File: src/rtl/vga_timing_pkg.sv
// ---------------------------------------------------------------------------
// vga_timing_pkg
// Timing constants for the 800x600 @ 50 MHz VGA mode. The same numbers are
// used by the timing generator. Also holds the lock-state encoding for the
// receive-side sync decoder.
// ---------------------------------------------------------------------------
package vga_timing_pkg;

  localparam int H_TOTAL = 1040;  // pixel clocks per line
  localparam int H_SYNC  = 120;   // hsync low width in pixel clocks
  localparam int V_TOTAL = 666;   // lines per frame

  typedef enum logic [1:0] {
    SEARCH  = 2'd0,
    LOCKING = 2'd1,
    LOCKED  = 2'd2
  } lock_state_t;

endpackage

File: src/rtl/sync_edge_det.sv
// ---------------------------------------------------------------------------
// sync_edge_det
// Brings one asynchronous sync input into the clock domain through two flops.
// A third history flop is used to detect edges on the synchronised level.
//
// Ports:
//   i_clk    clock
//   i_rst    asynchronous active-high reset (all flops go to 1, idle high)
//   i_async  asynchronous input
//   o_level  synchronised level
//   o_fall   one-cycle pulse on a synchronised 1->0 transition
//   o_rise   one-cycle pulse on a synchronised 0->1 transition
// ---------------------------------------------------------------------------
module sync_edge_det (
  input  logic i_clk,
  input  logic i_rst,
  input  logic i_async,
  output logic o_level,
  output logic o_fall,
  output logic o_rise
);

  logic r_meta;
  logic r_sync;
  logic r_hist;

  // Resetting to 1 matches the idle level of the active-low sync pulses,
  // so releasing reset never creates a false falling edge.
  always_ff @(posedge i_clk or posedge i_rst) begin
    if (i_rst) begin
      r_meta <= 1'b1;
      r_sync <= 1'b1;
      r_hist <= 1'b1;
    end else begin
      r_meta <= i_async;
      r_sync <= r_meta;
      r_hist <= r_sync;
    end
  end

  assign o_level = r_sync;
  assign o_fall  = r_hist & ~r_sync;
  assign o_rise  = ~r_hist & r_sync;

endmodule

File: src/rtl/vga_sync_decoder.sv
// ---------------------------------------------------------------------------
// vga_sync_decoder
// Receive side of the VGA timing interface. Recovers pixel x/y position from
// the hsync/vsync stream, measures line period, hsync width and lines per
// frame, and declares lock after LOCK_LINES consecutive in-tolerance lines.
//
// Ports:
//   clk50      pixel clock (50 MHz)
//   reset      asynchronous active-high reset
//   hsync_in   horizontal sync, active low, asynchronous
//   vsync_in   vertical sync, active low, asynchronous
//   locked     timing stable and within tolerance
//   x_pos      clocks since last hsync fall (saturates at 2047)
//   y_pos      lines since last vsync fall (saturates at 2047)
//   h_period   last measured line period in clocks
//   h_width    last measured hsync low width in clocks
//   v_lines    last measured lines per frame
//   new_frame  one-cycle pulse after a vsync fall
//   line_err   one-cycle pulse when a completed line is out of tolerance
// ---------------------------------------------------------------------------
module vga_sync_decoder #(
  parameter int H_TOTAL    = vga_timing_pkg::H_TOTAL,
  parameter int H_SYNC     = vga_timing_pkg::H_SYNC,
  parameter int TOL        = 2,
  parameter int LOCK_LINES = 4
) (
  input  logic        clk50,
  input  logic        reset,
  input  logic        hsync_in,
  input  logic        vsync_in,
  output logic        locked,
  output logic [10:0] x_pos,
  output logic [10:0] y_pos,
  output logic [11:0] h_period,
  output logic [11:0] h_width,
  output logic [10:0] v_lines,
  output logic        new_frame,
  output logic        line_err
);

  import vga_timing_pkg::*;

  logic        w_hLevel, w_hFall, w_hRise;
  logic        w_vLevel, w_vFall, w_vRise;
  logic        w_unusedVsync;
  logic [11:0] r_hcnt, r_wcnt, r_hPeriod, r_hWidth;
  logic [10:0] r_ycnt, r_vLines;
  logic        r_widthDone, r_newFrame, r_lineErr;
  logic [12:0] w_period;
  logic        w_periodOk, w_widthOk, w_lineGood, w_check, w_timeout;
  lock_state_t r_state, w_stateNext;
  logic [2:0]  r_goodCnt, w_goodCntNext;

  sync_edge_det u_hsync (
    .i_clk   (clk50),
    .i_rst   (reset),
    .i_async (hsync_in),
    .o_level (w_hLevel),
    .o_fall  (w_hFall),
    .o_rise  (w_hRise)
  );

  sync_edge_det u_vsync (
    .i_clk   (clk50),
    .i_rst   (reset),
    .i_async (vsync_in),
    .o_level (w_vLevel),
    .o_fall  (w_vFall),
    .o_rise  (w_vRise)
  );

  // Only the vsync falling edge matters for frame tracking.
  assign w_unusedVsync = w_vLevel ^ w_vRise;

  // Period of the line that ends on this hsync fall (hcnt was cleared on the
  // previous fall, so the fall cycle itself adds one).
  assign w_period   = {1'b0, r_hcnt} + 13'd1;
  assign w_periodOk = (w_period >= 13'(H_TOTAL - TOL)) && (w_period <= 13'(H_TOTAL + TOL));
  assign w_widthOk  = (r_hWidth >= 12'(H_SYNC - TOL)) && (r_hWidth <= 12'(H_SYNC + TOL));
  // A line whose sync pulse never went back high has no valid width.
  assign w_lineGood = w_periodOk && w_widthOk && r_widthDone;
  // The first fall after reset or loss of lock closes an unmeasured line.
  assign w_check    = w_hFall && (r_state != SEARCH);
  assign w_timeout  = (r_hcnt >= 12'(2 * H_TOTAL));

  // Horizontal position counter and line period capture.
  always_ff @(posedge clk50 or posedge reset) begin
    if (reset) begin
      r_hcnt    <= '0;
      r_hPeriod <= '0;
    end else if (w_hFall) begin
      r_hcnt    <= '0;
      r_hPeriod <= (r_hcnt == 12'hFFF) ? 12'hFFF : w_period[11:0];
    end else if (r_hcnt != 12'hFFF) begin
      r_hcnt <= r_hcnt + 12'd1;
    end
  end

  // Sync width: the fall cycle starts at zero, each further low cycle adds
  // one, and the rise cycle adds the final one when the width is latched.
  always_ff @(posedge clk50 or posedge reset) begin
    if (reset) begin
      r_wcnt      <= '0;
      r_hWidth    <= '0;
      r_widthDone <= 1'b0;
    end else if (w_hFall) begin
      r_wcnt      <= '0;
      r_widthDone <= 1'b0;
    end else if (w_hRise) begin
      r_hWidth    <= (r_wcnt == 12'hFFF) ? 12'hFFF : r_wcnt + 12'd1;
      r_wcnt      <= '0;
      r_widthDone <= 1'b1;
    end else if (!w_hLevel && (r_wcnt != 12'hFFF)) begin
      r_wcnt <= r_wcnt + 12'd1;
    end
  end

  // Line counter; a vsync fall takes priority over a coincident hsync fall.
  always_ff @(posedge clk50 or posedge reset) begin
    if (reset) begin
      r_ycnt     <= '0;
      r_vLines   <= '0;
      r_newFrame <= 1'b0;
      r_lineErr  <= 1'b0;
    end else begin
      r_newFrame <= w_vFall;
      r_lineErr  <= w_check && !w_lineGood;
      if (w_vFall) begin
        r_vLines <= r_ycnt;
        r_ycnt   <= '0;
      end else if (w_hFall && (r_ycnt != 11'h7FF)) begin
        r_ycnt <= r_ycnt + 11'd1;
      end
    end
  end

  // Lock state register.
  always_ff @(posedge clk50 or posedge reset) begin
    if (reset) begin
      r_state   <= SEARCH;
      r_goodCnt <= '0;
    end else begin
      r_state   <= w_stateNext;
      r_goodCnt <= w_goodCntNext;
    end
  end

  // Lock next-state logic; a missing hsync for two line times drops to SEARCH.
  always_comb begin
    w_stateNext   = r_state;
    w_goodCntNext = r_goodCnt;
    case (r_state)
      SEARCH: begin
        if (w_hFall) begin
          w_stateNext   = LOCKING;
          w_goodCntNext = '0;
        end
      end
      LOCKING: begin
        if (w_hFall) begin
          if (w_lineGood) begin
            w_goodCntNext = r_goodCnt + 3'd1;
            if (r_goodCnt == 3'(LOCK_LINES - 1)) w_stateNext = LOCKED;
          end else begin
            w_goodCntNext = '0;
          end
        end else if (w_timeout) begin
          w_stateNext = SEARCH;
        end
      end
      LOCKED: begin
        if (w_hFall) begin
          if (!w_lineGood) w_stateNext = SEARCH;
        end else if (w_timeout) begin
          w_stateNext = SEARCH;
        end
      end
      default: w_stateNext = SEARCH;
    endcase
  end

  assign locked    = (r_state == LOCKED);
  assign x_pos     = r_hcnt[11] ? 11'h7FF : r_hcnt[10:0];
  assign y_pos     = r_ycnt;
  assign h_period  = r_hPeriod;
  assign h_width   = r_hWidth;
  assign v_lines   = r_vLines;
  assign new_frame = r_newFrame;
  assign line_err  = r_lineErr;

endmodule

File: config.mk
export PLATFORM = ihp-sg13g2
export DESIGN_NAME = vga_sync_decoder
export DESIGN_NICKNAME = d
export VERILOG_FILES = /design/src/rtl/vga_timing_pkg.sv /design/src/rtl/sync_edge_det.sv /design/src/rtl/vga_sync_decoder.sv
export SDC_FILE = /design/constraint.sdc
export NUM_CORES = 1
export LEC_CHECK = 0
export BUFFER_PORTS_ARGS = -buffer_cell sg13g2_buf_2
export CORE_ASPECT_RATIO = 0.9
export CORE_UTILIZATION = 35
export DETAILED_ROUTE_END_ITERATION = 6
export GPL_TIMING_DRIVEN = 1
export HOLD_SLACK_MARGIN = 0.06
export PLACE_DENSITY_LB_ADDON = 0.3
export SLEW_MARGIN = 25
export SYNTH_ARGS = -nofsm -noshare
export SYNTH_HDL_FRONTEND = slang
export SYNTH_SLANG_ARGS = --single-unit
File: constraint.sdc
create_clock -name clk50 -period 2.7 [get_ports clk50]
set_clock_uncertainty 0.2 [all_clocks]
set_input_delay 0.81 -clock clk50 [delete_from_list [all_inputs] [get_ports clk50]]
set_output_delay 0.81 -clock clk50 [all_outputs]
set_load 0.05 [all_outputs]
### Word-level counts from Yosys, hierarchy flattened

Cells that the tools add are included.

| word-level totals | value |
|---|---|
| register bits after elaboration | 84 |
| input bits | 4 |
| output and inout port bits | 60 |
| word-level logic and storage cells | 91 |

| cells by class | value |
|---|---|
| $add $sub $neg | 5 |
| $lt $le $gt $ge | 5 |
| equality and inequality tests | 13 |
| muxes and demuxes | 24 |
| bitwise gates (word level) | 7 |
| reduce and logical (&&, ||, !) cells | 20 |

Operator list:

| cell | number |
|---|---|
| $mux W12 | 7 |
| $mux W11 | 3 |
| $add A12 B1 Y12 const B | 2 |
| $eq A12 B12 Y1 const B | 2 |
| $ne A12 B12 Y1 const B | 2 |
| $mux W2 | 7 |
| $add A12 B1 Y13 const B | 1 |
| $ge A13 B11 Y1 const B | 1 |
| $le A13 B11 Y1 const B | 1 |
| $ge A12 B12 Y1 const B | 1 |
| $ge A12 B7 Y1 const B | 1 |
| $le A12 B7 Y1 const B | 1 |
| $add A11 B1 Y11 const B | 1 |
| $ne A11 B11 Y1 const B | 1 |
| $reduce_bool A2 Y1 | 5 |
| $mux W3 | 3 |
| $ne A3 B3 Y1 const B | 3 |
| $logic_and A1 B1 Y1 | 8 |
| $pmux W2 S3 | 1 |
| $pmux W3 S2 | 1 |
| $ne A2 B2 Y1 const B | 2 |
| $not A1 Y1 | 4 |
| $reduce_and A4 Y1 | 1 |
| $add A3 B1 Y3 const B | 1 |
| other kinds (10) | 14 |

### Depth between registers and ports, before layout

Gate-level depths: netlist of run 1.

| logic depth | value |
|---|---|
| word-level depth | 8 |
| depth in mapped cells | 9 |
| mapped depth without buffers | 6 |

### Cells and area by module

From an unflattened synthesis of run 1, not the netlist that was laid out.

| second synthesis, totals | value |
|---|---|
| cells, all modules | 401 |
| area, all modules | 7193.8 sq um |

By module, submodules not included:

| module | times used | cells each | area an instance (sq um) | sequential area each (sq um) |
|---|---|---|---|---|
| vga_sync_decoder | 1 | 385 | 6816.4 | 3821.1 |
| sync_edge_det | 2 | 8 | 188.7 | 147.0 |

### Least setup slack after synthesis of run 1

OpenSTA, ideal clock, no wires.

| path | value |
|---|---|
| path type | register to output |
| from | reg r_state[1] |
| to | out locked |
| arrival time | 585 ps |
| required time | 1690 ps |
| setup slack | 1105 ps |
| stages on the path, launching flop included | 2 |
| buffers on the path | 0 |
| path through | dfrbpq_1 nor2b_1 |

| on the way | value |
|---|---|
| word-level cells in the longest chain between the ends | 1 |

RTL lines:

| item | line | RTL |
|---|---|---|
| start, declared | vga_sync_decoder.sv:51 | `lock_state_t r_state, w_stateNext;` |
| start signal, assigned | vga_sync_decoder.sv:143 | `r_state <= w_stateNext;` |
| $eq A2 B2 Y1 | vga_sync_decoder.sv:182 | `assign locked = (r_state == LOCKED);` |
| end, declared | vga_sync_decoder.sv:31 | `output logic locked,` |

Every way passes these cells.

### Worst setup path after layout of run 1

| path | value |
|---|---|
| from | reg r_hcnt[11] |
| to | out x_pos[2] |

| on the way | value |
|---|---|
| word-level cells in the longest chain between the ends | 1 |

RTL lines:

| item | line | RTL |
|---|---|---|
| start, declared | vga_sync_decoder.sv:46 | `logic [11:0] r_hcnt, r_wcnt, r_hPeriod, r_hWidth;` |
| start signal, assigned | vga_sync_decoder.sv:95 | `r_hcnt <= r_hcnt + 12'd1;` |
| $mux W11 | vga_sync_decoder.sv:183 | `assign x_pos = r_hcnt[11] ? 11'h7FF : r_hcnt[10:0];` |
| end, declared | vga_sync_decoder.sv:32 | `output logic [10:0] x_pos,` |

Every way passes these cells.

==> metrics.md, run 1 <==
| Metric | Value |
|---|---|
| Vias per cell | `6.310` |
| # IOs | `64` |
| Iteration-0 DRC Markers | `132` |
| Final cell area excluding filler cells | `8682 um2` |
| # diodes | `0` |
| H-Tree Depth | `4` |
| Core region area | `19880 um2` |
| Vias in the first global route | `3198` |
| Cell area power density | `388.3 nW/um2` |
| N_taps | `0` |
| P_leak | `749.2 nW` |
| Nets | `497` |
| Vias | `3174` |
| Max-slew headroom | `84.76%` |
| Clock buffer depth | `2` |
| Max Cap Viol | `0` |
| Aggregate negative setup slack | `0 ns` |
| CTS tree | `built` |
| CP endpoint kind | `output port` |
| DR pass1 iterations | `4` |
| Yosys warns | `1` |
| Worst-path clk slew | `0.03 ns` |
| Seq/Total Area, Yosys | `57.45%` |
| Period utilization | `72.07%` |
| Synth Register Bits | `84` |
| Top cell type's share of synthesized area | `57.45%` |
| GP Congestion | `0.4714` |
| Antenna violations before repair | `0` |
| Detailed-placement wirelength estimate | `9779 um` |
| WL per Instance | `26.38 um` |
| Min Tclk post-route | `1.946 ns` |
| Die Area | `31720 um2` |
| Crit Path Max Fanout | `8` |
| TritonCTS buffer count | `17` |
| VDD IR max | `24.51 mV` |
| Die extent in y | `170.7 um` |
| Skew-Pair Late Insertion Delay | `0.29 ns` |
| Area Growth Syn to Fin | `21.20%` |
| Final-report hold violation count | `0` |
| Largest net degree at the start of global routing | `17` |
| Main flop type after synthesis | `dfrbpq_1` |
| Cell Area, Placed | `7818 um2` |
| Number of placement rows | `35` |
| Leading area contributor after synthesis | `dfrbpq_1` |
| RSZ-0062 raised after global routing | `false` |
| Clk sinks | `84` |
| Failing checks | `fanout limit` |
| Initial Util | `36.04%` |
| Min-delay worst type | `flip-flop to flip-flop` |
| Post-Syn Instances | `393` |
| Remaining DRCs | `0` |
| Final setup vio count | `0` |
| FMAX | `0.5139 GHz` |
| Avg Cell Area, Syn | `18.23 um2` |
| First-pass GRT wire length | `20640 um` |
| Die width | `185.8 um` |
| Root Driver | `buf_8` |
| Yosys cell types | `30` |
| CP required | `1.69 ns` |
| Mapped Nets | `397` |
| Outcome | `finished with violations` |
| R2R Setup Slk | `0.92 ns` |
| Post-CTS setup buffers | `0` |
| Commonest non-fill, non-tap cell in the layout | `dfrbpq_1` |
| Gr ovfl total | `0` |
| Mapped cell area | `7163 um2` |
| Slew @ Worst Pin | `0.3821 ns` |
| CP Data Arrival Time | `0.94 ns` |
| Buffers on Ports | `63` |
| Total GRT Usage | `5.676%` |
| Crit Path Category | `flip-flop to output port` |
| Pins Over Slew Limit | `0` |
| Ratio of cells with drive above 1 in the final layout | `17.30%` |
| ANT nets after route | `0` |
| Fin Hold WS | `0.08219 ns` |
| Crit path launch type | `flip-flop` |
| Final Core Density | `43.68%` |
| Top cells by area, synth | `dfrbpq_1 (57%), nor2_1 (5.2%), mux2_1 (4.6%)` |
| Most frequent cells in the layout | `dfrbpq_1 (84), buf_2 (63), nor2_1 (51), nand2_1 (34), buf_1 (31)` |
| WL final | `13270 um` |
| Max-fanout violation count | `1` |
-- cell families after synthesis --
| group | Yosys count | share of synthesized area, % |
|---|---|---|
| xor+xnor | 24 | 4.863 |
| compound gates | 57 | 8.079 |
| mux | 18 | 4.559 |
| flops | 84 | 57.45 |
| buf+inv | 32 | 3.192 |
| simple gates | 178 | 21.86 |
-- power by group --
| group | internal [mW] | switching, mW |
|---|---|---|
| clock | 0.899 | 0.411 |
| sequential | 1.76 | 0.0376 |
| combinational | 0.0832 | 0.177 |
-- cells in the mapped netlist (3+ instances only) --
cell / number
nor2b_1: 4
a21oi_2: 3
nand4_1: 13
dfrbpq_1: 84
mux2_1: 18
and3_1: 3
buf_1: 13
inv_1: 16
nand2_1: 34
a21o_1: 11
nor2_1: 51
nand3_1: 21
nor3_1: 7
xor2_1: 15
and4_1: 6
nand2b_1: 8
o21ai_1: 25
and2_1: 10
xnor2_1: 9
nor4_1: 6
a22oi_1: 3
or2_1: 10
a21oi_1: 15
-- what timing repair did --
action	in CTS	in global routing
gates resized for setup	0	0
endpoints found under the hold margin	3	0
hold buffers	3	0
-- worst paths after layout --
kind                                          from                      end  depth (start not counted)
max in group asynchronous                    reset   r_hcnt[11]$_DFFE_PP0P_                          4
min in group asynchronous                    reset   r_state[0]$_DFFE_PP0P_                          2
setup reg to reg             r_wcnt[1]$_DFFE_PP0P_    r_wcnt[4]$_DFFE_PP0P_                          7
hold reg to reg            h_period[2]$_DFFE_PP0P_  h_period[2]$_DFFE_PP0P_                          2
hold / removal             h_period[2]$_DFFE_PP0P_  h_period[2]$_DFFE_PP0P_                          2
setup / recovery            r_hcnt[11]$_DFFE_PP0P_                 x_pos[2]                          3
-- registers in the layout (all words and copies together), names as in the netlist --
signal / count
h_period: 12
h_width: 12
line_err: 1
new_frame: 1
r_goodCnt: 3
r_hcnt: 12
r_state: 2
r_wcnt: 12
r_widthDone: 1
u_hsync.o_level: 1
u_hsync.r_hist: 1
u_hsync.r_meta: 1
u_vsync.o_level: 1
u_vsync.r_hist: 1
u_vsync.r_meta: 1
v_lines: 11
y_pos: 11
-- critical path, stage by stage (launching register included) --
cell      delay (ns)
dfrbpq_1        0.22
buf_1           0.14
or2_2           0.15
buf_2           0.14
-- metrics by stage --
stage	setup WS, ns	instances	power, mW
after floorplan	0.02745	393	1.996
after global placement	0.8027	471	2.074
after detailed placement	0.7926	471	2.077
after CTS	0.7205	503	3.399
after global routing	0.6561	503	3.467
final	0.7541	503	3.372
-- routing by layer --
| metal | wire (um) | vias up | global-route usage [%] |
|---|---|---|---|
| Metal3 | 5930 | 53 | 9.193 |
| Metal1 | - | 1627 | - |
| Metal4 | 214 | 0 | 0.1134 |
| Metal5 | 0 | - | 0 |
| Metal2 | 7125 | 1494 | 13.87 |
-- layout make-up --
class,instances,area [um2]
Clock inverter,12,65.32
Fill cell,1206,11190
Clock buffer,17,749.3
Multi-Input combinational cell,277,2820
Timing Repair Buffer,97,845.5
Inverter,16,87.09
Sequential cell,84,4115
Note: power is estimated with default switching activity, not from simulation.
==> run 2: changes to the inputs <==
==> constraint.sdc (replaced) <==
create_clock -name clk50 -period 1.7 [get_ports clk50]
set_clock_uncertainty 0.2 [all_clocks]
set_input_delay 0.51 -clock clk50 [delete_from_list [all_inputs] [get_ports clk50]]
set_output_delay 0.51 -clock clk50 [all_outputs]
set_load 0.05 [all_outputs]
==> metrics.md, run 2 (synthesized netlist as in run 1, its figures left out) <==
| Metric | Value |
|---|---|
| Most frequent CP cell | `buf_2` |
| Die Area | `31720 um2 (unchanged)` |
| Iteration-0 DRC Markers | `129 (was 132)` |
| Area Growth Syn to Fin | `22.44% (was 21.20%)` |
| Crit Path Category | `flip-flop to output port (unchanged)` |
| WL final | `13000 um (was 13270 um)` |
| # diodes | `0 (unchanged)` |
| Core region area | `19880 um2 (unchanged)` |
| CP required | `0.99 ns (was 1.69 ns)` |
| CTS tree | `built (unchanged)` |
| Failing checks | `fanout limit (unchanged)` |
| Pins Over Slew Limit | `0 (unchanged)` |
| Slowest CP cell | `dfrbpq_2 (was dfrbpq_1)` |
| Skew-Pair Late Insertion Delay | `0.30 ns (was 0.29 ns)` |
| Buffers on Ports | `63 (unchanged)` |
| Cell area power density | `610.1 nW/um2 (was 388.3 nW/um2)` |
| R2R Setup Slk | `0.15 ns (was 0.92 ns)` |
| Most frequent cells in the layout | `dfrbpq_1 (83), buf_2 (68), nor2_1 (51), nand2_1 (34), buf_1 (32) (was dfrbpq_1 (84), buf_2 (63), nor2_1 (51), nand2_1 (34), buf_1 (31))` |
| Outcome | `finished with violations (unchanged)` |
| Vias in the first global route | `3271 (was 3198)` |
| Max Cap Viol | `0 (unchanged)` |
| Worst-path clk slew | `0.03 ns (about the same)` |
| Worst path cell trace | `buf_2, or2_2, buf_2 (was buf_1, or2_2, buf_2)` |
| WL per Instance | `25.44 um (was 26.38 um)` |
| DR pass1 iterations | `4 (unchanged)` |
| Max-fanout violation count | `1 (unchanged)` |
| RSZ-0062 raised after global routing | `false (unchanged)` |
| Crit Path Max Fanout | `7 (was 8)` |
| Die extent in y | `170.7 um (unchanged)` |
| Detailed-placement wirelength estimate | `9957 um (was 9779 um)` |
| Clk sinks | `84 (unchanged)` |
| Remaining DRCs | `0 (unchanged)` |
| H-Tree Depth | `4 (unchanged)` |
| Final setup vio count | `0 (unchanged)` |
| GP Congestion | `0.4708 (was 0.4714)` |
| # IOs | `64 (unchanged)` |
| Buf/Inv on CP | `2 (unchanged)` |
| FMAX | `0.6180 GHz` |
| Fin Hold WS | `0.08183 ns (was 0.08219 ns)` |
| N_taps | `0 (unchanged)` |
| Highest metal used | `Metal4 (unchanged)` |
| Initial Util | `36.04% (unchanged)` |
| Ratio of cells with drive above 1 in the final layout | `18.98% (was 17.30%)` |
| Crit path launch type | `flip-flop (unchanged)` |
| Min Tclk post-route | `1.618 ns` |
| VDD IR max | `18.07 mV (was 24.51 mV)` |
| Min-delay worst type | `flip-flop to flip-flop (unchanged)` |
| WL Metal3 | `5835 um (was 5930 um)` |
| Gr ovfl total | `0 (unchanged)` |
| CP endpoint kind | `output port (unchanged)` |
| Max-slew headroom | `87.04% (was 84.76%)` |
| Delay of the slowest critical-path stage | `0.22 ns (about the same)` |
| Antenna violations before repair | `0 (unchanged)` |
| TritonCTS buffer count | `17 (unchanged)` |
| Final-report hold violation count | `0 (unchanged)` |
| Root Driver | `buf_8 (unchanged)` |
| ANT nets after route | `0 (unchanged)` |
| Die width | `185.8 um (unchanged)` |
| Aggregate negative setup slack | `0 ns (unchanged)` |
| Largest net degree at the start of global routing | `17 (unchanged)` |
| Vias per cell | `5.969 (was 6.310)` |
| CP Data Arrival Time | `0.91 ns (was 0.94 ns)` |
| WL Metal2 | `7063 um (was 7125 um)` |
| P_leak | `741.2 nW (was 749.2 nW)` |
| Vias | `3050 (was 3174)` |
| Nets | `505 (was 497)` |
| Number of placement rows | `35 (unchanged)` |
| Slew @ Worst Pin | `0.3251 ns (was 0.3821 ns)` |
| Commonest non-fill, non-tap cell in the layout | `dfrbpq_1 (unchanged)` |
| First-pass GRT wire length | `20580 um (was 20640 um)` |
| Total GRT Usage | `5.651% (was 5.676%)` |
| CP top delay family | `buffers and inverters (unchanged)` |
| Period utilization | `95.18%` |
| WL Metal4 | `100 um (was 214 um)` |
| Clock buffer depth | `2 (unchanged)` |
[run 2: cell types whose count changed in the layout (fill, tap and decap cells not counted), sizes merged]
| cell | delta |
|---|---|
| buf | +8 |
[run 2: layer usage]
metal	up-vias	GRT usage [%]
Metal1	1645	-
Metal2	1376	13.72
Metal5	-	0
Metal4	0	0.01417
Metal3	29	9.304
[run 2: worst reg2reg max path, stage delays in order, from the launching register on]
cell	delay, ns
dfrbpq_1	0.24
nand4_1	0.25
nor3_2	0.18
and4_1	0.33
nor2_1	0.10
o21ai_1	0.10
[run 2: final timing paths]
path                                         startpoint                       to  cells past startpoint
worst max register to register    r_hcnt[0]$_DFFE_PP0P_  h_period[6]$_DFFE_PP0P_                      5
worst max-delay path             r_hcnt[11]$_DFFE_PP0P_                 x_pos[2]                      3
min in group asynchronous                         reset  h_period[2]$_DFFE_PP0P_                      2
max in group asynchronous                         reset     y_pos[6]$_DFFE_PP0P_                      4
worst min register to register  h_period[2]$_DFFE_PP0P_  h_period[2]$_DFFE_PP0P_                      2
worst min-delay path            h_period[2]$_DFFE_PP0P_  h_period[2]$_DFFE_PP0P_                      2
[run 2: layout make-up]
type	instances	area [um2]
Clock buffer	17	749.3
Clock inverter	12	65.32
Fill cell	1215	11110
Inverter	16	88.91
Multi-Input combinational cell	277	2823
Sequential cell	84	4117
Timing Repair Buffer	105	927.2
[run 2: timing repair]
action                                  in CTS  in global routing
gates cloned                                 0                  0
gates resized for setup                      1                  2
setup buffers                                0                  0
hold buffers                                 3                  0
hold endpoints to repair                     3                  0
pin swaps                                    0                  0
endpoints found under the setup margin       1                  2
[run 2: power by group]
part / total, mW / internal [mW] / switching, mW
sequential: 2.85 / 2.80 / 0.0527
clock: 2.07 / 1.43 / 0.642
combinational: 0.427 / 0.138 / 0.290
total: 5.35 / 4.37 / 0.984
[run 2: stage by stage]
step / instances / power (mW) / instance area [um2] / setup slack, ns / utilization, %
global route: 511 / 5.523 / 8771 / 0.002972 / 44.13
global placement: 479 / 3.299 / 7900 / 0.2192 / 39.74
finish: 511 / 5.351 / 8771 / 0.08186 / 44.13
floorplan: 393 / 3.164 / 7165 / 0.05022 / -
detailed placement: 479 / 3.307 / 7900 / 0.1598 / 39.74
CTS: 511 / 5.404 / 8765 / 0.03204 / 44.10
